--- config.mk ---
export PLATFORM = ihp-sg13g2
export DESIGN_NAME = multicore_prog_loader_flat
export DESIGN_NICKNAME = d
export VERILOG_FILES = /design/src/rtl/multicore_prog_loader_pkg.sv /design/src/rtl/multicore_prog_loader_if.sv /design/src/rtl/multicore_prog_loader_hdr_decode.sv /design/src/rtl/multicore_prog_loader.sv /design/src/flat_wrapper.sv
export SDC_FILE = /design/constraint.sdc
export NUM_CORES = 1
export LEC_CHECK = 0
export ABC_AREA = 1
export BUFFER_PORTS_ARGS = -buffer_cell sg13g2_buf_2
export CAP_MARGIN = 25
export CELL_PAD_IN_SITES_DETAIL_PLACEMENT = 2
export CELL_PAD_IN_SITES_GLOBAL_PLACEMENT = 2
export CORE_ASPECT_RATIO = 0.5
export CORE_MARGIN = 30
export CORE_UTILIZATION = 33
export DETAILED_ROUTE_END_ITERATION = 8
export PLACE_DENSITY_LB_ADDON = 0.25
export SYNTH_ARGS = -nofsm -noshare
export SYNTH_HDL_FRONTEND = slang
export SYNTH_SLANG_ARGS = --single-unit
export TNS_END_PERCENT = 100
--- constraint.sdc ---
create_clock -name sys_clk -period 1.7 [get_ports sys_clk]
set_clock_uncertainty 0.2 [all_clocks]
set_input_delay 0.255 -clock sys_clk [delete_from_list [all_inputs] [get_ports sys_clk]]
set_output_delay 0.255 -clock sys_clk [all_outputs]
set_load 0.05 [all_outputs]
--- src/rtl/multicore_prog_loader_pkg.sv ---
// Shared definitions for the multicore program loader: opcodes, header layout, FSM states.
package multicore_loader_pkg;

    // Header opcodes (bits [31:30]); 2'b11 is illegal
    localparam logic [1:0] OP_LOAD = 2'b00;
    localparam logic [1:0] OP_RUN  = 2'b01;
    localparam logic [1:0] OP_HALT = 2'b10;

    // Header field layout
    localparam int unsigned HDR_W    = 32;
    localparam int unsigned OP_LSB   = 30;
    localparam int unsigned OP_W     = 2;
    localparam int unsigned MASK_LSB = 22;
    localparam int unsigned MASK_W   = 8;
    localparam int unsigned ADRS_LSB = 11;
    localparam int unsigned ADRS_W   = 11;
    localparam int unsigned LEN_LSB  = 0;
    localparam int unsigned LEN_W    = 11;
    localparam int unsigned CHK_W    = 32;

    typedef enum logic {
        IDLE = 1'b0,
        LOAD = 1'b1
    } state_t;

endpackage

--- src/rtl/multicore_prog_loader_if.sv ---
// Stream input and core-side write/run outputs of the program loader.
interface multicore_prog_loader_if #(
    parameter int unsigned DATA_SIZE  = 32,
    parameter int unsigned ADRS_WIDTH = 11,
    parameter int unsigned NUM_CORES  = 2
);
    logic                  s_valid;
    logic                  s_ready;
    logic [DATA_SIZE-1:0]  s_data;
    logic [NUM_CORES-1:0]  w_enable;
    logic [ADRS_WIDTH-1:0] w_adrs;
    logic [DATA_SIZE-1:0]  w_instruction;
    logic [NUM_CORES-1:0]  cpu_en;
    logic                  busy;
    logic                  err;
    logic [31:0]           checksum;

    // Host side: drives the word stream, observes loader outputs
    modport master (
        output s_valid, s_data,
        input  s_ready, w_enable, w_adrs, w_instruction, cpu_en, busy, err, checksum
    );

    // Loader side
    modport slave (
        input  s_valid, s_data,
        output s_ready, w_enable, w_adrs, w_instruction, cpu_en, busy, err, checksum
    );
endinterface

--- src/rtl/multicore_prog_loader_hdr_decode.sv ---
// Combinational splitter of a command header into opcode, core mask, address and length.
module prog_hdr_decode
    import multicore_loader_pkg::*;
#(
    parameter int unsigned DATA_SIZE  = 32,
    parameter int unsigned ADRS_WIDTH = 11,
    parameter int unsigned NUM_CORES  = 2
) (
    input  logic [DATA_SIZE-1:0]  hdr,
    output logic [OP_W-1:0]       opcode_c,
    output logic [NUM_CORES-1:0]  mask_c,
    output logic [ADRS_WIDTH-1:0] adrs_c,
    output logic [LEN_W-1:0]      len_c,
    output logic                  illegal_c
);
    logic [HDR_W-1:0]  word;
    logic [MASK_W-1:0] mask_field;
    logic [ADRS_W-1:0] adrs_field;
    logic              unused_bits;

    // Mask bits above NUM_CORES and address bits above ADRS_WIDTH are dropped
    assign word       = hdr[HDR_W-1:0];
    assign opcode_c   = word[OP_LSB +: OP_W];
    assign mask_field = word[MASK_LSB +: MASK_W];
    assign adrs_field = word[ADRS_LSB +: ADRS_W];
    assign len_c      = word[LEN_LSB +: LEN_W];
    assign mask_c     = mask_field[NUM_CORES-1:0];
    assign adrs_c     = adrs_field[ADRS_WIDTH-1:0];
    assign illegal_c  = (opcode_c == 2'b11);

    assign unused_bits = ^{hdr, mask_field, adrs_field};

endmodule

--- src/rtl/multicore_prog_loader.sv ---
// Command-driven program loader: streams payload into selected cores' memories and
// gates their cpu_en. Optional feature macro: LOADER_CHECKSUM_EN (payload checksum).
module multicore_prog_loader
    import multicore_loader_pkg::*;
#(
    parameter int unsigned DATA_SIZE  = 32,
    parameter int unsigned ADRS_WIDTH = 11,
    parameter int unsigned NUM_CORES  = 2
) (
    input  logic                   sys_clk,
    input  logic                   resetn,
    multicore_prog_loader_if.slave bus
);
    state_t                state;
    logic [NUM_CORES-1:0]  load_mask;
    logic [ADRS_WIDTH-1:0] cur_adrs;
    logic [LEN_W-1:0]      remaining;

    logic                  s_ready_q;
    logic [NUM_CORES-1:0]  w_enable_q;
    logic [ADRS_WIDTH-1:0] w_adrs_q;
    logic [DATA_SIZE-1:0]  w_instr_q;
    logic [NUM_CORES-1:0]  cpu_en_q;
    logic                  busy_q;
    logic                  err_q;

    logic [OP_W-1:0]       opcode_c;
    logic [NUM_CORES-1:0]  mask_c;
    logic [ADRS_WIDTH-1:0] adrs_c;
    logic [LEN_W-1:0]      len_c;
    logic                  illegal_c;
    logic                  accept_c;

    prog_hdr_decode #(
        .DATA_SIZE (DATA_SIZE),
        .ADRS_WIDTH(ADRS_WIDTH),
        .NUM_CORES (NUM_CORES)
    ) u_hdr_decode (
        .hdr      (bus.s_data),
        .opcode_c (opcode_c),
        .mask_c   (mask_c),
        .adrs_c   (adrs_c),
        .len_c    (len_c),
        .illegal_c(illegal_c)
    );

    assign accept_c = bus.s_valid & s_ready_q;

    // Loader FSM with registered outputs; every accepted word takes effect next cycle
    always_ff @(posedge sys_clk or negedge resetn) begin
        if (!resetn) begin
            state      <= IDLE;
            load_mask  <= '0;
            cur_adrs   <= '0;
            remaining  <= '0;
            s_ready_q  <= 1'b1;
            w_enable_q <= '0;
            w_adrs_q   <= '0;
            w_instr_q  <= '0;
            cpu_en_q   <= '0;
            busy_q     <= 1'b0;
            err_q      <= 1'b0;
        end else begin
            s_ready_q  <= 1'b1;
            w_enable_q <= '0;
            if (accept_c) begin
                case (state)
                    IDLE: begin
                        if (illegal_c) begin
                            err_q <= 1'b1;
                        end else begin
                            case (opcode_c)
                                OP_LOAD: begin
                                    load_mask <= mask_c;
                                    cur_adrs  <= adrs_c;
                                    remaining <= len_c;
                                    cpu_en_q  <= cpu_en_q & ~mask_c;
                                    if (len_c != '0) begin
                                        state  <= LOAD;
                                        busy_q <= 1'b1;
                                    end
                                end
                                OP_RUN:  cpu_en_q <= cpu_en_q | mask_c;
                                OP_HALT: cpu_en_q <= cpu_en_q & ~mask_c;
                                default: ;
                            endcase
                        end
                    end
                    LOAD: begin
                        w_enable_q <= load_mask;
                        w_adrs_q   <= cur_adrs;
                        w_instr_q  <= bus.s_data;
                        cur_adrs   <= cur_adrs + ADRS_WIDTH'(1);
                        remaining  <= remaining - LEN_W'(1);
                        if (remaining == LEN_W'(1)) begin
                            state  <= IDLE;
                            busy_q <= 1'b0;
                        end
                    end
                    default: state <= IDLE;
                endcase
            end
        end
    end

`ifdef LOADER_CHECKSUM_EN
    logic [CHK_W-1:0] checksum_q;

    // Running sum of payload words, restarted by each LOAD header
    always_ff @(posedge sys_clk or negedge resetn) begin
        if (!resetn) begin
            checksum_q <= '0;
        end else if (accept_c) begin
            if (state == IDLE && !illegal_c && opcode_c == OP_LOAD) begin
                checksum_q <= '0;
            end else if (state == LOAD) begin
                checksum_q <= checksum_q + bus.s_data[CHK_W-1:0];
            end
        end
    end

    assign bus.checksum = checksum_q;
`else
    assign bus.checksum = 32'h0;
`endif

    assign bus.s_ready       = s_ready_q;
    assign bus.w_enable      = w_enable_q;
    assign bus.w_adrs        = w_adrs_q;
    assign bus.w_instruction = w_instr_q;
    assign bus.cpu_en        = cpu_en_q;
    assign bus.busy          = busy_q;
    assign bus.err           = err_q;

endmodule
--- src/flat_wrapper.sv ---
// flat-port wrapper written by rule: the top's interface ports become plain ports
module multicore_prog_loader_flat import multicore_loader_pkg::*;
#(
    parameter int unsigned DATA_SIZE  = 32,
    parameter int unsigned ADRS_WIDTH = 11,
    parameter int unsigned NUM_CORES  = 2
)
  (sys_clk, resetn, bus_s_valid, bus_s_data, bus_s_ready, bus_w_enable, bus_w_adrs, bus_w_instruction, bus_cpu_en, bus_busy, bus_err, bus_checksum);
  multicore_prog_loader_if #(.DATA_SIZE(DATA_SIZE), .ADRS_WIDTH(ADRS_WIDTH), .NUM_CORES(NUM_CORES)) bus_i ();
  input  logic sys_clk;
  input  logic resetn;
  input wire logic [$bits(bus_i.s_valid)-1:0] bus_s_valid;
  input wire logic [$bits(bus_i.s_data)-1:0] bus_s_data;
  output wire logic [$bits(bus_i.s_ready)-1:0] bus_s_ready;
  output wire logic [$bits(bus_i.w_enable)-1:0] bus_w_enable;
  output wire logic [$bits(bus_i.w_adrs)-1:0] bus_w_adrs;
  output wire logic [$bits(bus_i.w_instruction)-1:0] bus_w_instruction;
  output wire logic [$bits(bus_i.cpu_en)-1:0] bus_cpu_en;
  output wire logic [$bits(bus_i.busy)-1:0] bus_busy;
  output wire logic [$bits(bus_i.err)-1:0] bus_err;
  output wire logic [$bits(bus_i.checksum)-1:0] bus_checksum;
  assign bus_i.s_valid = bus_s_valid;
  assign bus_i.s_data = bus_s_data;
  assign bus_s_ready = bus_i.s_ready;
  assign bus_w_enable = bus_i.w_enable;
  assign bus_w_adrs = bus_i.w_adrs;
  assign bus_w_instruction = bus_i.w_instruction;
  assign bus_cpu_en = bus_i.cpu_en;
  assign bus_busy = bus_i.busy;
  assign bus_err = bus_i.err;
  assign bus_checksum = bus_i.checksum;
  multicore_prog_loader #(.DATA_SIZE(DATA_SIZE), .ADRS_WIDTH(ADRS_WIDTH), .NUM_CORES(NUM_CORES)) u_core (.sys_clk(sys_clk), .resetn(resetn), .bus(bus_i));
endmodule
After elaboration in Yosys (flattened, before gate mapping)
Index checks and enable logic that the tools add are counted.
{"block": "classes", "n_reduce_logical": 10, "n_bitwise": 5, "shift": 0, "n_addsub": 2, "order_cmp": 0, "eq_ne": 8, "div": 0, "muxes": 19, "mul": 0}
{"cell": "11-bit 2-to-1 mux", "n": 4}
{"cell": "11-bit one-hot mux with 2 select lines", "n": 2}
{"cell": "11-bit by 1-bit adder with 11-bit output, second input constant", "n": 1}
{"cell": "11-bit by 1-bit == test with 1-bit output, second input constant", "n": 1}
{"cell": "11-bit nonzero test", "n": 1}
{"cell": "11-bit by 1-bit subtractor with 11-bit output, second input constant", "n": 1}
{"cell": "1-bit 2-to-1 mux", "n": 8}
{"cell": "4-bit AND reduction", "n": 2}
{"cell": "2-bit != test, second input constant", "n": 3}
{"cell": "3-bit AND reduction", "n": 2}
{"cell": "5-bit AND reduction", "n": 1}
{"cell": "2-bit == test, second input constant", "n": 2}
{"cell": "2-bit 2-to-1 mux", "n": 2}
{"cell": "1-bit one-hot mux with 2 select lines", "n": 2}
{"cell": "2-bit one-hot mux with 2 select lines", "n": 1}
{"cell": "2-bit bitwise AND", "n": 1}
{"cell": "2-bit by 1-bit == test with 1-bit output, second input constant", "n": 1}
{"cell": "2-bit logical NOT", "n": 1}
{"cell": "2-bit by 1-bit != test with 1-bit output, second input constant", "n": 1}
{"cell": "1-bit inverter", "n": 2}
{"cell": "2-bit inverter", "n": 1}
{"cell": "2-bit OR", "n": 1}
{"cell": "2-bit AND reduction", "n": 1}
{"cell": "2-bit nonzero test", "n": 1}
{"cell": "2-bit OR reduction", "n": 1}
{"block": "word_totals", "out_inout_bits": 82, "memories": 0, "in_bits": 35, "ram_bits": 0, "wordCells": 54, "regBits": 74, "mem_bits_ro": 0, "latch_bits": 0}

Longest topological paths before layout
Gate-level depths: netlist (run 1).
{"block": "logic_depth", "ltp_word": 5, "ltp_mapped": 9, "depth_no_buf": 9}

Hierarchy
Synthesis (run 1) repeated with hierarchy kept, for this count alone.
{"block": "hier_totals", "hier_cells": 379, "hier_area_um2": 6493.5}
{"mod": "multicore_prog_loader", "instances": 1, "area_per_inst_um2": 6286.7, "seq_area_each_um2": 3625.2, "cells_per_inst": 351}
{"mod": "prog_hdr_decode", "instances": 1, "area_per_inst_um2": 206.8, "seq_area_each_um2": 0.0, "cells_per_inst": 28}

Worst setup path before layout (run 1)
Ideal clock, no wire load.
{"block": "synth_path", "kind": "reg2reg", "startpoint": "register u_core.cur_adrs[0]", "endpoint": "register u_core.cur_adrs[10]", "stages_incl_launch_ff": 10, "n_path_buf": 0, "path_slack_ps": 454, "t_arrival_ps": 927, "synth_period_minus_slack_ps": 1246, "setup_ps": 119, "path_cell_list": "dfrbpq_1 nand2_2 nor3_2 nand4_1 nor3_2 nand2_1 nand2_1 nand3_1 nand2_1 nand2_1"}
{"block": "synth_between", "elab_chain_cells": 2}
{"item": "start: declaration", "line": "multicore_prog_loader.sv:16", "text": "logic [ADRS_WIDTH-1:0] cur_adrs;"}
{"item": "start signal: assignment", "line": "multicore_prog_loader.sv:75", "text": "cur_adrs <= adrs_c;"}
{"item": "start signal: assignment", "line": "multicore_prog_loader.sv:93", "text": "cur_adrs <= cur_adrs + ADRS_WIDTH'(1);"}
{"item": "11-bit by 1-bit adder with 11-bit output", "line": "multicore_prog_loader.sv:93"}
{"item": "11-bit one-hot mux with 2 select lines", "line": "multicore_prog_loader.sv:67", "text": "case (state)"}
No other way between the ends.
A chain may end at the register's enable or synchronous reset.

Worst setup path after layout (run 1)
{"block": "layout_path", "startpoint": "input bus_s_data[30]", "endpoint": "register u_core.cur_adrs[4]"}
{"block": "layout_between", "elab_chain_cells": 3}
{"item": "start: declaration", "line": "flat_wrapper.sv:13", "text": "input wire logic [$bits(bus_i.s_data)-1:0] bus_s_data;"}
{"item": "2-bit == test / 2-bit logical NOT (equally long branches)", "line": "multicore_prog_loader_hdr_decode.sv:29, multicore_prog_loader.sv:72"}
{"item": "2-bit != test (no source line)"}
{"item": "3-bit AND reduction (no source line) *"}
Mark *: on every way between the ends. The rest lies on a longest branch, timed or not.

==> results of run 1 <==
[worst max path at each step]
stage | end | slack, ns | from | cells past startpoint
6_report | u_core.cur_adrs[4] | 0.12 | bus_s_data[30] | 10
3_5_place_dp | u_core.bus.w_instruction[28] | 0.14 | bus_s_valid | 6
2_1_floorplan | u_core.cur_adrs[10] | 0.45 | u_core.cur_adrs[0] | 9
3_3_place_gp | u_core.bus.w_instruction[29] | 0.19 | bus_s_valid | 6
4_1_cts | u_core.remaining[10] | 0.1 | bus_s_data[30] | 9
5_1_grt | u_core.cur_adrs[1] | 0.03 | bus_s_data[30] | 9
[cell families after synthesis]
group                  count (synthesis)
flip-flops                            74
buffers and inverters                 88
other                                  2
XOR/XNOR                               1
multiplexers                          19
AO/OA/AOI/OAI                         85
AND/OR/NAND/NOR                      105
[metal layers]
| layer | up-vias | routed length, um |
|---|---|---|
| Metal5 | - | 0 |
| Metal2 | 1364 | 9521 |
| Metal3 | 10 | 7227 |
| Metal4 | 0 | 47 |
| Metal1 | 1548 | - |
[synthesized netlist by cell type, drive strengths merged (4+ instances only)]
| cell | number | area (sq um) |
|---|---|---|
| nor2 | 21 | 152.4 |
| dfrbpq | 74 | 3625 |
| a22oi | 7 | 75.94 |
| nand2 | 56 | 413.7 |
| nand3 | 9 | 81.65 |
| nor3 | 6 | 68.95 |
| inv | 40 | 221.4 |
| mux2 | 19 | 344.7 |
| nor4 | 4 | 43.55 |
| a21oi | 20 | 181.4 |
| buf | 48 | 381.0 |
| o21ai | 53 | 480.8 |
| nand2b | 5 | 45.36 |
| a21o | 4 | 50.80 |
[power groups by stage]
| stage | Sequential, mW | Combinational, mW | Clock, mW |
|---|---|---|---|
| global route | 3.01 | 1.28 | 2.11 |
| CTS | 2.99 | 1.18 | 2.04 |
| global placement | 3.00 | 1.10 | 0 |
| detailed placement | 3.00 | 1.13 | 0 |
| floorplan | 3.25 | 0.491 | 0 |
| finish | 2.98 | 1.17 | 2.01 |
[critical path, stage by stage]
cell and delay, ns:
sg13g2_dlygate4sd3_1 0.36, sg13g2_buf_2 0.08, sg13g2_inv_1 0.07, sg13g2_nand3_1 0.19
sg13g2_nand2_2 0.07, sg13g2_buf_1 0.14, sg13g2_buf_1 0.14, sg13g2_o21ai_1 0.11
sg13g2_nand2_1 0.08, sg13g2_o21ai_1 0.06
[repair_timing]
item,CTS,global route
hold buffers,32,0
endpoints found under the setup margin,0,1
endpoints found under the hold margin,41,0
resized for setup,0,1
[per-stage QoR]
step                utilization [%]  cell area (sq um)  setup slack [ns]  hold WS, ns
floorplan                         -               6476            0.4538      0.05617
global placement              39.11               7167            0.1889      0.07398
detailed placement            39.11               7167            0.1422      0.07749
CTS                           46.23               8471           0.09576      0.01136
global route                  46.24               8473           0.03338     0.003803
finish                        46.24               8473            0.1167      0.01207
[state kept, by name, summed over array words and instances (netlist names)]
register and flops:
u_core.load_mask 2, u_core.bus.cpu_en 2, u_core.state 1, u_core.remaining 11, u_core.cur_adrs 11, u_core.bus.busy 1
u_core.bus.w_instruction 32, u_core.bus.err 1, u_core.bus.w_adrs 11, u_core.bus.w_enable 2
[layout make-up]
class | count | area [sq um] | share of cell area (%)
clock inverters | 6 | 32.66 | 0.3854
clock buffers | 17 | 749.3 | 8.844
multi-input cells | 210 | 2009 | 23.70
inverters | 40 | 221.4 | 2.612
repair buffers | 156 | 1597 | 18.84
tie cells | 33 | 239.5 | 2.827
flip-flops and latches | 74 | 3625 | 42.78
==> impl_metrics.prom, run 1 <==
# TYPE chip_impl_metric gauge
chip_impl_metric{name="routed_length_per_placed_instance",unit="um"} 31.34
chip_impl_metric{name="setup_viol",unit=""} 0
chip_impl_metric{name="hold_viol",unit=""} 0
chip_impl_metric{name="cts_buffer_depth",unit=""} 2
chip_impl_metric{name="grt_pass1_vias",unit=""} 3329
chip_impl_metric{name="global_route.usage.metal3",unit="%"} 8.961
chip_impl_info{name="cts_root_buffer",value="sg13g2_buf_8"} 1
chip_impl_metric{name="layout_worst_path_cycle_share",unit="%"} 93.14
chip_impl_info{name="status",value="finished, violations left"} 1
chip_impl_metric{name="antenna-diode-count",unit=""} 0
chip_impl_info{name="worst_r2r_startpoint",value="u_core.cur_adrs[0]"} 1
chip_impl_metric{name="htree_levels",unit=""} 4
chip_impl_metric{name="ios",unit=""} 117
chip_impl_metric{name="core-area",unit="sq um"} 18330
chip_impl_metric{name="post-route-drc-count",unit=""} 0
chip_impl_metric{name="detailedRoute.firstIterationViolations",unit=""} 111
chip_impl_metric{name="global_route.usage.total",unit="%"} 5.650
chip_impl_info{name="globalRoute.busiestLayer",value="Metal2"} 1
chip_impl_metric{name="globalplace.congestion",unit=""} 0.5412
chip_impl_metric{name="fp.dieArea",unit="sq um"} 40060
chip_impl_metric{name="worst-endpoint-arrival",unit="ns"} 1.55
chip_impl_metric{name="power.clock.fraction",unit="%"} 32.6
chip_impl_metric{name="switching_share_of_power",unit="%"} 25.01
chip_impl_info{name="start_kind",value="input port"} 1
chip_impl_metric{name="p_total",unit="mW"} 6.157
chip_impl_metric{name="synthXorXnorAreaFrac",unit="%"} 0.2322
chip_impl_metric{name="port_buffers",unit=""} 83
chip_impl_metric{name="metal2_usage",unit="%"} 14.30
chip_impl_metric{name="post_synth_inst_count",unit=""} 374
chip_impl_info{name="synth-main-ff-cell",value="sg13g2_dfrbpq_1"} 1
chip_impl_metric{name="synth_compound_gate_area_share",unit="%"} 12.86
chip_impl_metric{name="viasPerCell",unit=""} 5.451
chip_impl_metric{name="setup_slack_of_the_most_critical_reg_to_reg_path",unit="ns"} 0.24
chip_impl_metric{name="number_of_placement_rows",unit=""} 25
chip_impl_metric{name="max_freq",unit="MHz"} 631.6
chip_impl_metric{name="globalRoutemetal4Util",unit="%"} 0
chip_impl_metric{name="pwr-share-seq",unit="%"} 48.4
chip_impl_metric{name="finalCriticalPeriod",unit="ns"} 1.583
chip_impl_metric{name="comb_power_share",unit="%"} 19.0
chip_impl_metric{name="antenna_violations_before_repair",unit=""} 0
chip_impl_metric{name="filler_cell_count",unit=""} 1170
chip_impl_metric{name="relSlewSlack",unit="%"} 90.04
chip_impl_info{name="final_common_cell",value="sg13g2_buf_2"} 1
chip_impl_metric{name="globalRouteOverflowTotal",unit=""} 0
chip_impl_metric{name="synthesis.area",unit="sq um"} 6251
chip_impl_metric{name="maximum_number_of_pins_on_one_net_before_global_route_repair",unit=""} 17
chip_impl_metric{name="synth_sequential_area_ratio",unit="%"} 58.00
chip_impl_metric{name="synth.avg_cell_area",unit="sq um"} 16.71
chip_impl_metric{name="power.leakage",unit="nW"} 666.6
chip_impl_metric{name="final_nets",unit=""} 567
chip_impl_info{name="r2r_path_end",value="u_core.cur_adrs[10]"} 1
chip_impl_metric{name="yosysWarningCount",unit=""} 1
chip_impl_metric{name="timing_worst_slew_pin_value",unit="ns"} 0.2496
chip_impl_info{name="critical_path.endpoint_type",value="register"} 1
chip_impl_info{name="layout_common_cells",value="sg13g2_buf_2, sg13g2_dfrbpq_1, sg13g2_nand2_1"} 1
chip_impl_metric{name="critPathRequiredTime",unit="ns"} 1.67
chip_impl_metric{name="reg2regPathDepth",unit=""} 9
chip_impl_metric{name="detail_route.wirelength",unit="mm"} 16.80
chip_impl_metric{name="cts-buffers-inserted",unit=""} 17
chip_impl_metric{name="internal_power",unit="mW"} 4.616
chip_impl_metric{name="muxShareOfSynthArea",unit="%"} 5.515
chip_impl_metric{name="drv_cap",unit=""} 0
chip_impl_metric{name="vdd_ir_drop_max",unit="mV"} 19.48
chip_impl_metric{name="place_inst",unit=""} 481
chip_impl_info{name="unrepaired_setup_endpoints_after_global_routing",value="no"} 1
chip_impl_metric{name="drtPass1Iterations",unit=""} 4
chip_impl_info{name="failed_checks",value="fanout limit"} 1
chip_impl_metric{name="synthSimpleGateAreaFrac",unit="%"} 13.53
chip_impl_metric{name="num_tap_cells",unit=""} 0
chip_impl_metric{name="clk_pin_slew_worst_paths",unit="ns"} 0.03
chip_impl_metric{name="initial_utilization",unit="%"} 34.11
chip_impl_metric{name="clock_sink_count",unit=""} 74
chip_impl_info{name="hp-class",value="input port to asynchronous set/reset pin"} 1
chip_impl_metric{name="postSynthRegisterBits",unit=""} 74
chip_impl_metric{name="power.switching",unit="mW"} 1.540
chip_impl_metric{name="cts.repair_timing.setup_buffer_count",unit=""} 0
chip_impl_metric{name="fanout_violations",unit=""} 1
chip_impl_metric{name="clk_latency",unit="ns"} 0.29
chip_impl_metric{name="totalNegativeSetupSlack",unit="ns"} 0
chip_impl_metric{name="cp_max_fo",unit=""} 6
chip_impl_metric{name="post_route_cells_drive_above_1_share",unit="%"} 20.71
chip_impl_metric{name="cellPowerDensity",unit="nW/um^2"} 726.7
chip_impl_info{name="tritoncts",value="done"} 1
chip_impl_metric{name="final_cell_count_no_fill",unit=""} 536
chip_impl_metric{name="sum_of_net_half_perimeters_after_detailed_placement",unit="mm"} 13.30
chip_impl_metric{name="detail-route-antenna-nets",unit=""} 0
chip_impl_metric{name="floorplan.die.width",unit="um"} 254.6
chip_impl_metric{name="grt_first_pass_wirelength",unit="mm"} 24.86
chip_impl_metric{name="synth_cell_types",unit=""} 27
chip_impl_info{name="dominant_combinational_cell_family_by_area_after_synthesis",value="simple AND/OR/NAND/NOR gates"} 1
chip_impl_metric{name="floorplan.die.height",unit="um"} 157.3
chip_impl_metric{name="timing_max_transition_violations_final",unit=""} 0
chip_impl_metric{name="synth_to_final_area_change",unit="%"} 35.56
chip_impl_metric{name="routed-via-count",unit=""} 2922
chip_impl_info{name="critPathKind",value="input port to register"} 1
No activity file was read; power rests on OpenSTA's default activity.
==> inputs of run 2 (changes only) <==
--- a/config.mk
+++ b/config.mk
@@ -5,14 +5,13 @@
 export SDC_FILE = /design/constraint.sdc
 export NUM_CORES = 1
 export LEC_CHECK = 0
-export ABC_AREA = 1
 export BUFFER_PORTS_ARGS = -buffer_cell sg13g2_buf_2
 export CAP_MARGIN = 25
 export CELL_PAD_IN_SITES_DETAIL_PLACEMENT = 2
 export CELL_PAD_IN_SITES_GLOBAL_PLACEMENT = 2
 export CORE_ASPECT_RATIO = 0.5
 export CORE_MARGIN = 30
-export CORE_UTILIZATION = 33
+export CORE_UTILIZATION = 34
 export DETAILED_ROUTE_END_ITERATION = 8
 export PLACE_DENSITY_LB_ADDON = 0.25
 export SYNTH_ARGS = -nofsm -noshare
==> run 2 against run 1 <==
Net effect:
- the run still ends with fanout limit unresolved
- non-clock buffer count unchanged
- highest routed layer unchanged
- worst hold slack better by 0.067 ns
- register-to-register slack worse by 0.09 ns
==> impl_metrics.prom, run 2 <==
# TYPE chip_impl_metric gauge
chip_impl_metric{name="drtPass1Iterations",unit=""} 4
chip_impl_metric{name="layout_worst_path_cycle_share",unit="%"} 91.32
chip_impl_info{name="start_kind",value="register"} 1
chip_impl_metric{name="number_of_placement_rows",unit=""} 25
chip_impl_metric{name="globalRouteOverflowTotal",unit=""} 0
chip_impl_info{name="r2r_path_end",value="u_core.bus.err"} 1
chip_impl_metric{name="final_nets",unit=""} 538
chip_impl_info{name="synth.most_common_cell",value="sg13g2_dfrbpq_1"} 1
chip_impl_metric{name="port_buffers",unit=""} 83
chip_impl_metric{name="final_cell_count_no_fill",unit=""} 507
chip_impl_metric{name="global_route.usage.total",unit="%"} 6.196
chip_impl_info{name="final_common_cell",value="sg13g2_buf_2"} 1
chip_impl_metric{name="filler_cell_count",unit=""} 1132
chip_impl_metric{name="synth.avg_cell_area",unit="sq um"} 18.57
chip_impl_info{name="worstSetupEndpoint",value="u_core.bus.err"} 1
chip_impl_metric{name="yosysWarningCount",unit=""} 1
chip_impl_metric{name="max_ffs_per_register",unit=""} 32
chip_impl_metric{name="max_freq",unit="MHz"} 644.1
chip_impl_metric{name="fp.dieArea",unit="sq um"} 39990
chip_impl_metric{name="clk_pin_slew_worst_paths",unit="ns"} 0.03
chip_impl_metric{name="setup_viol",unit=""} 0
chip_impl_metric{name="post-route-drc-count",unit=""} 0
chip_impl_metric{name="routed-via-count",unit=""} 3067
chip_impl_info{name="synth-main-ff-cell",value="sg13g2_dfrbpq_1"} 1
chip_impl_info{name="ys_top_cells_by_area",value="sg13g2_dfrbpq_1, sg13g2_mux2_1, sg13g2_buf_1"} 1
chip_impl_metric{name="relSlewSlack",unit="%"} 81.69
chip_impl_metric{name="detail_route.wirelength",unit="mm"} 18.69
chip_impl_metric{name="reg2regPathDepth",unit=""} 6
chip_impl_metric{name="antenna_violations_before_repair",unit=""} 0
chip_impl_metric{name="synth_cell_types",unit=""} 29
chip_impl_metric{name="multi_input_comb_area",unit="sq um"} 2331
chip_impl_metric{name="sum_of_net_half_perimeters_after_detailed_placement",unit="mm"} 14.17
chip_impl_metric{name="synth_sequential_area_ratio",unit="%"} 56.43
chip_impl_metric{name="vdd_ir_drop_max",unit="mV"} 42.35
chip_impl_metric{name="synthesis.area",unit="sq um"} 6425
chip_impl_metric{name="cp_max_fo",unit=""} 7
chip_impl_metric{name="post_layout_util",unit="%"} 47.18
chip_impl_metric{name="core-area",unit="sq um"} 18330
chip_impl_info{name="hp-class",value="register to register"} 1
chip_impl_metric{name="ios",unit=""} 117
chip_impl_metric{name="cts-buffers-inserted",unit=""} 17
chip_impl_metric{name="detailedRoute.firstIterationViolations",unit=""} 170
chip_impl_metric{name="design_area",unit="sq um"} 8646
chip_impl_info{name="critical_path.endpoint_type",value="register"} 1
chip_impl_metric{name="worst-endpoint-arrival",unit="ns"} 1.53
chip_impl_metric{name="yosysTopAreaCellShare",unit="%"} 56.43
chip_impl_metric{name="cellPowerDensity",unit="nW/um^2"} 659.1
chip_impl_metric{name="hold_viol",unit=""} 0
chip_impl_metric{name="grt_pass1_vias",unit=""} 3504
chip_impl_metric{name="setup_slack_of_the_most_critical_reg_to_reg_path",unit="ns"} 0.15
chip_impl_info{name="status",value="finished, violations left"} 1
chip_impl_metric{name="floorplan.die.width",unit="um"} 254.4
chip_impl_info{name="critPathKind",value="register to register"} 1
chip_impl_metric{name="htree_levels",unit=""} 4
chip_impl_metric{name="initial_utilization",unit="%"} 35.06
chip_impl_info{name="failed_checks",value="fanout limit"} 1
chip_impl_metric{name="globalplace.congestion",unit=""} 0.5434
chip_impl_info{name="cts_root_buffer",value="sg13g2_buf_8"} 1
chip_impl_metric{name="postSynthRegisterBits",unit=""} 74
chip_impl_metric{name="synth_to_final_area_change",unit="%"} 34.57
chip_impl_metric{name="place_inst",unit=""} 450
chip_impl_metric{name="post_route_cells_drive_above_1_share",unit="%"} 20.71
chip_impl_info{name="unrepaired_setup_endpoints_after_global_routing",value="no"} 1
chip_impl_metric{name="timing_max_transition_violations_final",unit=""} 0
chip_impl_metric{name="antenna-diode-count",unit=""} 0
chip_impl_info{name="critical_path.startpoint",value="u_core.state"} 1
chip_impl_metric{name="critPathRequiredTime",unit="ns"} 1.67
chip_impl_metric{name="totalNegativeSetupSlack",unit="ns"} 0
chip_impl_metric{name="maximum_number_of_pins_on_one_net_before_global_route_repair",unit=""} 17
chip_impl_metric{name="finalCriticalPeriod",unit="ns"} 1.552
chip_impl_info{name="tritoncts",value="done"} 1
chip_impl_info{name="worst_r2r_startpoint",value="u_core.state"} 1
chip_impl_metric{name="detail-route-antenna-nets",unit=""} 0
chip_impl_metric{name="clock_sink_count",unit=""} 74
chip_impl_metric{name="num_tap_cells",unit=""} 0
chip_impl_info{name="yosysTopAreaCell",value="sg13g2_dfrbpq_1"} 1
chip_impl_metric{name="timing_worst_slew_pin_value",unit="ns"} 0.4591
chip_impl_metric{name="grt_first_pass_wirelength",unit="mm"} 27.48
chip_impl_metric{name="post_synth_inst_count",unit=""} 346
chip_impl_info{name="layout_common_cells",value="sg13g2_buf_2, sg13g2_dfrbpq_1, sg13g2_mux2_1"} 1
chip_impl_metric{name="cts_buffer_depth",unit=""} 2
chip_impl_metric{name="routed_length_per_placed_instance",unit="um"} 36.86
chip_impl_metric{name="floorplan.die.height",unit="um"} 157.2
chip_impl_metric{name="power.leakage",unit="nW"} 659.0
chip_impl_info{name="yosys-top-cells-count",value="sg13g2_dfrbpq_1, sg13g2_buf_1, sg13g2_mux2_1"} 1
chip_impl_metric{name="viasPerCell",unit=""} 6.049
chip_impl_metric{name="cts.repair_timing.setup_buffer_count",unit=""} 0
chip_impl_metric{name="clk_latency",unit="ns"} 0.30
chip_impl_metric{name="sequential_cell_area",unit="sq um"} 3625
chip_impl_metric{name="drv_cap",unit=""} 0
chip_impl_metric{name="fanout_violations",unit=""} 1
chip_impl_metric{name="dpl_cell_area",unit="sq um"} 7308
[run 2: timing repair]
| action | 4_1_cts | 5_1_grt |
|---|---|---|
| hold buffers | 33 | 1 |
| resized for setup | 0 | 0 |
| endpoints found under the hold margin | 43 | 1 |
[run 2: cell type report]
type | count | share of cell area, %
clock buffers | 17 | 8.667
clock inverters | 6 | 0.3778
repair buffers | 156 | 18.53
inverters | 12 | 0.7555
multi-input cells | 209 | 26.97
tie cells | 33 | 2.770
flip-flops and latches | 74 | 41.93
[run 2: metrics by stage]
stage	hold slack (ns)	power, mW	worst slack [ns]
detailed placement	0.06635	3.631	0.2187
finish	0.07910	5.699	0.1475
global route	0.09666	5.890	0.07321
floorplan	0.05413	3.335	0.5106
global placement	0.06374	3.594	0.2857
CTS	0.007522	5.719	0.1456
[run 2: report_power, final]
part	total [mW]	internal, mW	switching [mW]
registers	2.79	2.65	0.139
clock network	2.03	1.42	0.616
logic	0.879	0.300	0.579
total	5.70	4.36	1.33
[run 2: worst min path at each step]
stage	cells after the start	to	startpoint
after floorplan	1	u_core.bus.w_enable[0]	u_core.load_mask[0]
after global placement	1	u_core.bus.w_enable[0]	u_core.load_mask[0]
after detailed placement	1	u_core.bus.w_enable[0]	u_core.load_mask[0]
after CTS	1	u_core.remaining[4]	resetn
after global routing	1	u_core.bus.w_enable[0]	u_core.load_mask[0]
final	1	u_core.bus.w_enable[0]	u_core.load_mask[0]
[run 2: kinds of logic (layout without fill, tap and decap cells)]
| kind of cell | after synthesis | in the layout | share of synthesized area (%) |
|---|---|---|---|
| other cells | 2 | 33 | 0.2259 |
| simple gates | 116 | 116 | 16.75 |
| compound gates | 52 | 52 | 7.931 |
| flops | 74 | 74 | 56.43 |
| mux | 41 | 41 | 11.61 |
| buf+inv | 61 | 191 | 7.060 |
[run 2: layer usage]
metal | track usage, % | wire, um | vias to the layer above | share of wire (%)
Metal5 | 0 | 0 | - | 0
Metal3 | 9.788 | 7974 | 21 | 43
Metal4 | 0.09976 | 188 | 0 | 1.0
Metal2 | 15.63 | 10520 | 1513 | 56
Metal1 | - | - | 1533 | -
[run 2: worst max-delay path, stage by stage (launching register included)]
cell	delay (ns)
sg13g2_dfrbpq_1	0.23
sg13g2_buf_1	0.18
sg13g2_nor2b_1	0.12
sg13g2_buf_1	0.17
sg13g2_nand3_1	0.10
sg13g2_dlygate4sd3_1	0.39
sg13g2_nand2b_1	0.04
==> inputs of run 3 (changes only) <==
--- a/config.mk
+++ b/config.mk
@@ -13,7 +13,8 @@
 export CORE_MARGIN = 30
 export CORE_UTILIZATION = 34
 export DETAILED_ROUTE_END_ITERATION = 8
-export PLACE_DENSITY_LB_ADDON = 0.25
+export PLACE_DENSITY = 0.92
+export SETUP_SLACK_MARGIN = 0.15
 export SYNTH_ARGS = -nofsm -noshare
 export SYNTH_HDL_FRONTEND = slang
 export SYNTH_SLANG_ARGS = --single-unit
==> run 3 against run 2 <==
Net effect:
- global-route usage grew 0.98 points
- final cell count shrank 0.39%
- clock-buffer cell count is the same
- via count grew 8.0%
- the flow still finishes with violations (fanout limit)
- clock power is essentially flat
- worst hold slack lost 0.056 ns
- critical endpoint is now u_core.cur_adrs[7]
- fmax grew 1.4%
- flip-flop and latch count is the same
==> impl_metrics.prom, run 3 (synthesized netlist as in run 2, its figures left out) <==
# TYPE chip_impl_metric gauge
chip_impl_info{name="status",value="finished, violations left"} 1
chip_impl_info{name="failed_checks",value="fanout limit"} 1
chip_impl_metric{name="grt_pass1_vias",unit=""} 3562
chip_impl_metric{name="drtPass1Iterations",unit=""} 4
chip_impl_metric{name="filler_cell_count",unit=""} 1132
chip_impl_metric{name="clock_sink_count",unit=""} 74
chip_impl_metric{name="routed_length_per_placed_instance",unit="um"} 43.24
chip_impl_metric{name="finalCriticalPeriod",unit="ns"} 1.531
chip_impl_metric{name="floorplan.die.height",unit="um"} 157.2
chip_impl_metric{name="fin_ws",unit="ns"} 0.1689
chip_impl_metric{name="initial_utilization",unit="%"} 35.06
chip_impl_metric{name="totalNegativeSetupSlack",unit="ns"} 0
chip_impl_metric{name="layout_worst_path_cycle_share",unit="%"} 90.06
chip_impl_metric{name="detail-route-antenna-nets",unit=""} 0
chip_impl_metric{name="max_ffs_per_register",unit=""} 32
chip_impl_metric{name="detail_route.wirelength",unit="mm"} 21.84
chip_impl_metric{name="cp_max_fo",unit=""} 7
chip_impl_metric{name="routed-via-count",unit=""} 3313
chip_impl_metric{name="timing_worst_slew_pin_value",unit="ns"} 0.4462
chip_impl_metric{name="port_buffers",unit=""} 83
chip_impl_info{name="critPathKind",value="input port to register"} 1
chip_impl_metric{name="synth_to_final_area_change",unit="%"} 34.51
chip_impl_metric{name="drv_cap",unit=""} 0
chip_impl_metric{name="globalplace.congestion",unit=""} 0.5208
chip_impl_metric{name="number_of_placement_rows",unit=""} 25
chip_impl_metric{name="post-route-drc-count",unit=""} 0
chip_impl_metric{name="place_inst",unit=""} 450
chip_impl_metric{name="power.leakage",unit="nW"} 663.1
chip_impl_metric{name="cts.repair_timing.setup_buffer_count",unit=""} 0
chip_impl_info{name="slowest_stage",value="sg13g2_dlygate4sd3_1"} 1
chip_impl_info{name="r2r_path_end",value="u_core.bus.w_instruction[19]"} 1
chip_impl_metric{name="finalHoldWorstSlack",unit="ns"} 0.02328
chip_impl_metric{name="vdd_ir_drop_max",unit="mV"} 14.59
chip_impl_metric{name="critPathRequiredTime",unit="ns"} 1.62
chip_impl_metric{name="core-area",unit="sq um"} 18330
chip_impl_info{name="unrepaired_setup_endpoints_after_global_routing",value="yes"} 1
chip_impl_metric{name="global_route.usage.total",unit="%"} 7.174
chip_impl_info{name="path_cells",value="dlygate4sd3_1 -> buf_2 -> or2_1 -> a21oi_2 -> nor2_1 -> nor4_1"} 1
chip_impl_metric{name="htree_levels",unit=""} 4
chip_impl_info{name="critical_path.endpoint_type",value="register"} 1
chip_impl_metric{name="final_nets",unit=""} 536
chip_impl_metric{name="reg2regPathDepth",unit=""} 4
chip_impl_info{name="cts_root_buffer",value="sg13g2_buf_8"} 1
chip_impl_metric{name="num_tap_cells",unit=""} 0
chip_impl_metric{name="post_layout_util",unit="%"} 47.16
chip_impl_metric{name="multi_input_comb_area",unit="sq um"} 2341
chip_impl_metric{name="max_stage_delay",unit="ns"} 0.36
chip_impl_metric{name="timing_max_transition_violations_final",unit=""} 0
chip_impl_metric{name="dpl_cell_area",unit="sq um"} 7327
chip_impl_metric{name="post_route_cells_drive_above_1_share",unit="%"} 21.78
chip_impl_metric{name="antenna_violations_before_repair",unit=""} 0
chip_impl_metric{name="clk_pin_slew_worst_paths",unit="ns"} 0.03
chip_impl_info{name="layout_common_cells",value="sg13g2_buf_2, sg13g2_dfrbpq_1, sg13g2_mux2_1"} 1
chip_impl_metric{name="dp_slack",unit="ns"} 0.2754
chip_impl_metric{name="cts_buffer_depth",unit=""} 2
chip_impl_info{name="tritoncts",value="done"} 1
chip_impl_info{name="start_kind",value="input port"} 1
chip_impl_metric{name="cts-buffers-inserted",unit=""} 17
chip_impl_metric{name="worst-endpoint-arrival",unit="ns"} 1.45
chip_impl_metric{name="setup_slack_of_the_most_critical_reg_to_reg_path",unit="ns"} 0.20
chip_impl_metric{name="grt_first_pass_wirelength",unit="mm"} 31.02
chip_impl_info{name="hp-class",value="input port to asynchronous set/reset pin"} 1
chip_impl_metric{name="max_freq",unit="MHz"} 653.1
chip_impl_metric{name="design_area",unit="sq um"} 8642
chip_impl_metric{name="relSlewSlack",unit="%"} 82.21
chip_impl_metric{name="p_total",unit="mW"} 5.799
chip_impl_metric{name="setup_viol",unit=""} 0
chip_impl_info{name="worst_r2r_startpoint",value="u_core.state"} 1
chip_impl_metric{name="antenna-diode-count",unit=""} 0
chip_impl_metric{name="clk_latency",unit="ns"} 0.30
chip_impl_metric{name="ios",unit=""} 117
chip_impl_metric{name="viasPerCell",unit=""} 6.560
chip_impl_info{name="final_common_cell",value="sg13g2_buf_2"} 1
chip_impl_metric{name="hold_viol",unit=""} 0
chip_impl_metric{name="maximum_number_of_pins_on_one_net_before_global_route_repair",unit=""} 17
chip_impl_metric{name="sequential_cell_area",unit="sq um"} 3625
chip_impl_metric{name="floorplan.die.width",unit="um"} 254.4
chip_impl_metric{name="cellPowerDensity",unit="nW/um^2"} 671.0
chip_impl_metric{name="fanout_violations",unit=""} 1
chip_impl_metric{name="final_cell_count_no_fill",unit=""} 505
chip_impl_metric{name="detailedRoute.firstIterationViolations",unit=""} 268
chip_impl_metric{name="fp.dieArea",unit="sq um"} 39990
chip_impl_metric{name="globalRouteOverflowTotal",unit=""} 0
chip_impl_metric{name="sum_of_net_half_perimeters_after_detailed_placement",unit="mm"} 13.91
-- run 3: power by group --
part / internal [mW] / switching (mW) / total, mW
clock network: 1.42 / 0.641 / 2.06
logic: 0.302 / 0.628 / 0.930
registers: 2.65 / 0.163 / 2.81
-- run 3: worst max path at each step --
stage / slack [ns] / to / startpoint
3_3_place_gp: 0.36 / u_core.cur_adrs[3] / bus_s_data[30]
4_1_cts: 0.16 / u_core.cur_adrs[7] / bus_s_data[31]
2_1_floorplan: 0.51 / u_core.remaining[8] / u_core.remaining[1]
3_5_place_dp: 0.28 / u_core.cur_adrs[7] / bus_s_data[30]
6_report: 0.17 / u_core.cur_adrs[7] / bus_s_data[31]
5_1_grt: 0.09 / u_core.cur_adrs[7] / bus_s_data[30]
-- run 3: cell type report --
type	count	area share, %
tie cells	33	2.771
flip-flops and latches	74	41.95
inverters	12	0.7558
clock inverters	6	0.3779
repair buffers	154	18.39
clock buffers	17	8.671
multi-input cells	209	27.08
-- run 3: layer usage --
metal | wire length [um] | up-vias | GRT usage [%]
Metal1 | - | 1528 | -
Metal2 | 12620 | 1670 | 20.08
Metal3 | 8129 | 115 | 9.451
Metal4 | 1089 | 0 | 0.5985
Metal5 | 0 | - | 0
-- run 3: timing repair --
action                                  in CTS  in global routing
resized for setup                            0                  3
endpoints found under the setup margin       0                 21
endpoints found under the hold margin       41                  0
hold buffers                                32                  0
-- run 3: critical path: cells and delay by family --
kind,cells,cell delay (ns)
AOI/OAI and AO/OA,1,0.23
buffers and inverters,2,0.47
and+or+nand+nor,3,0.49
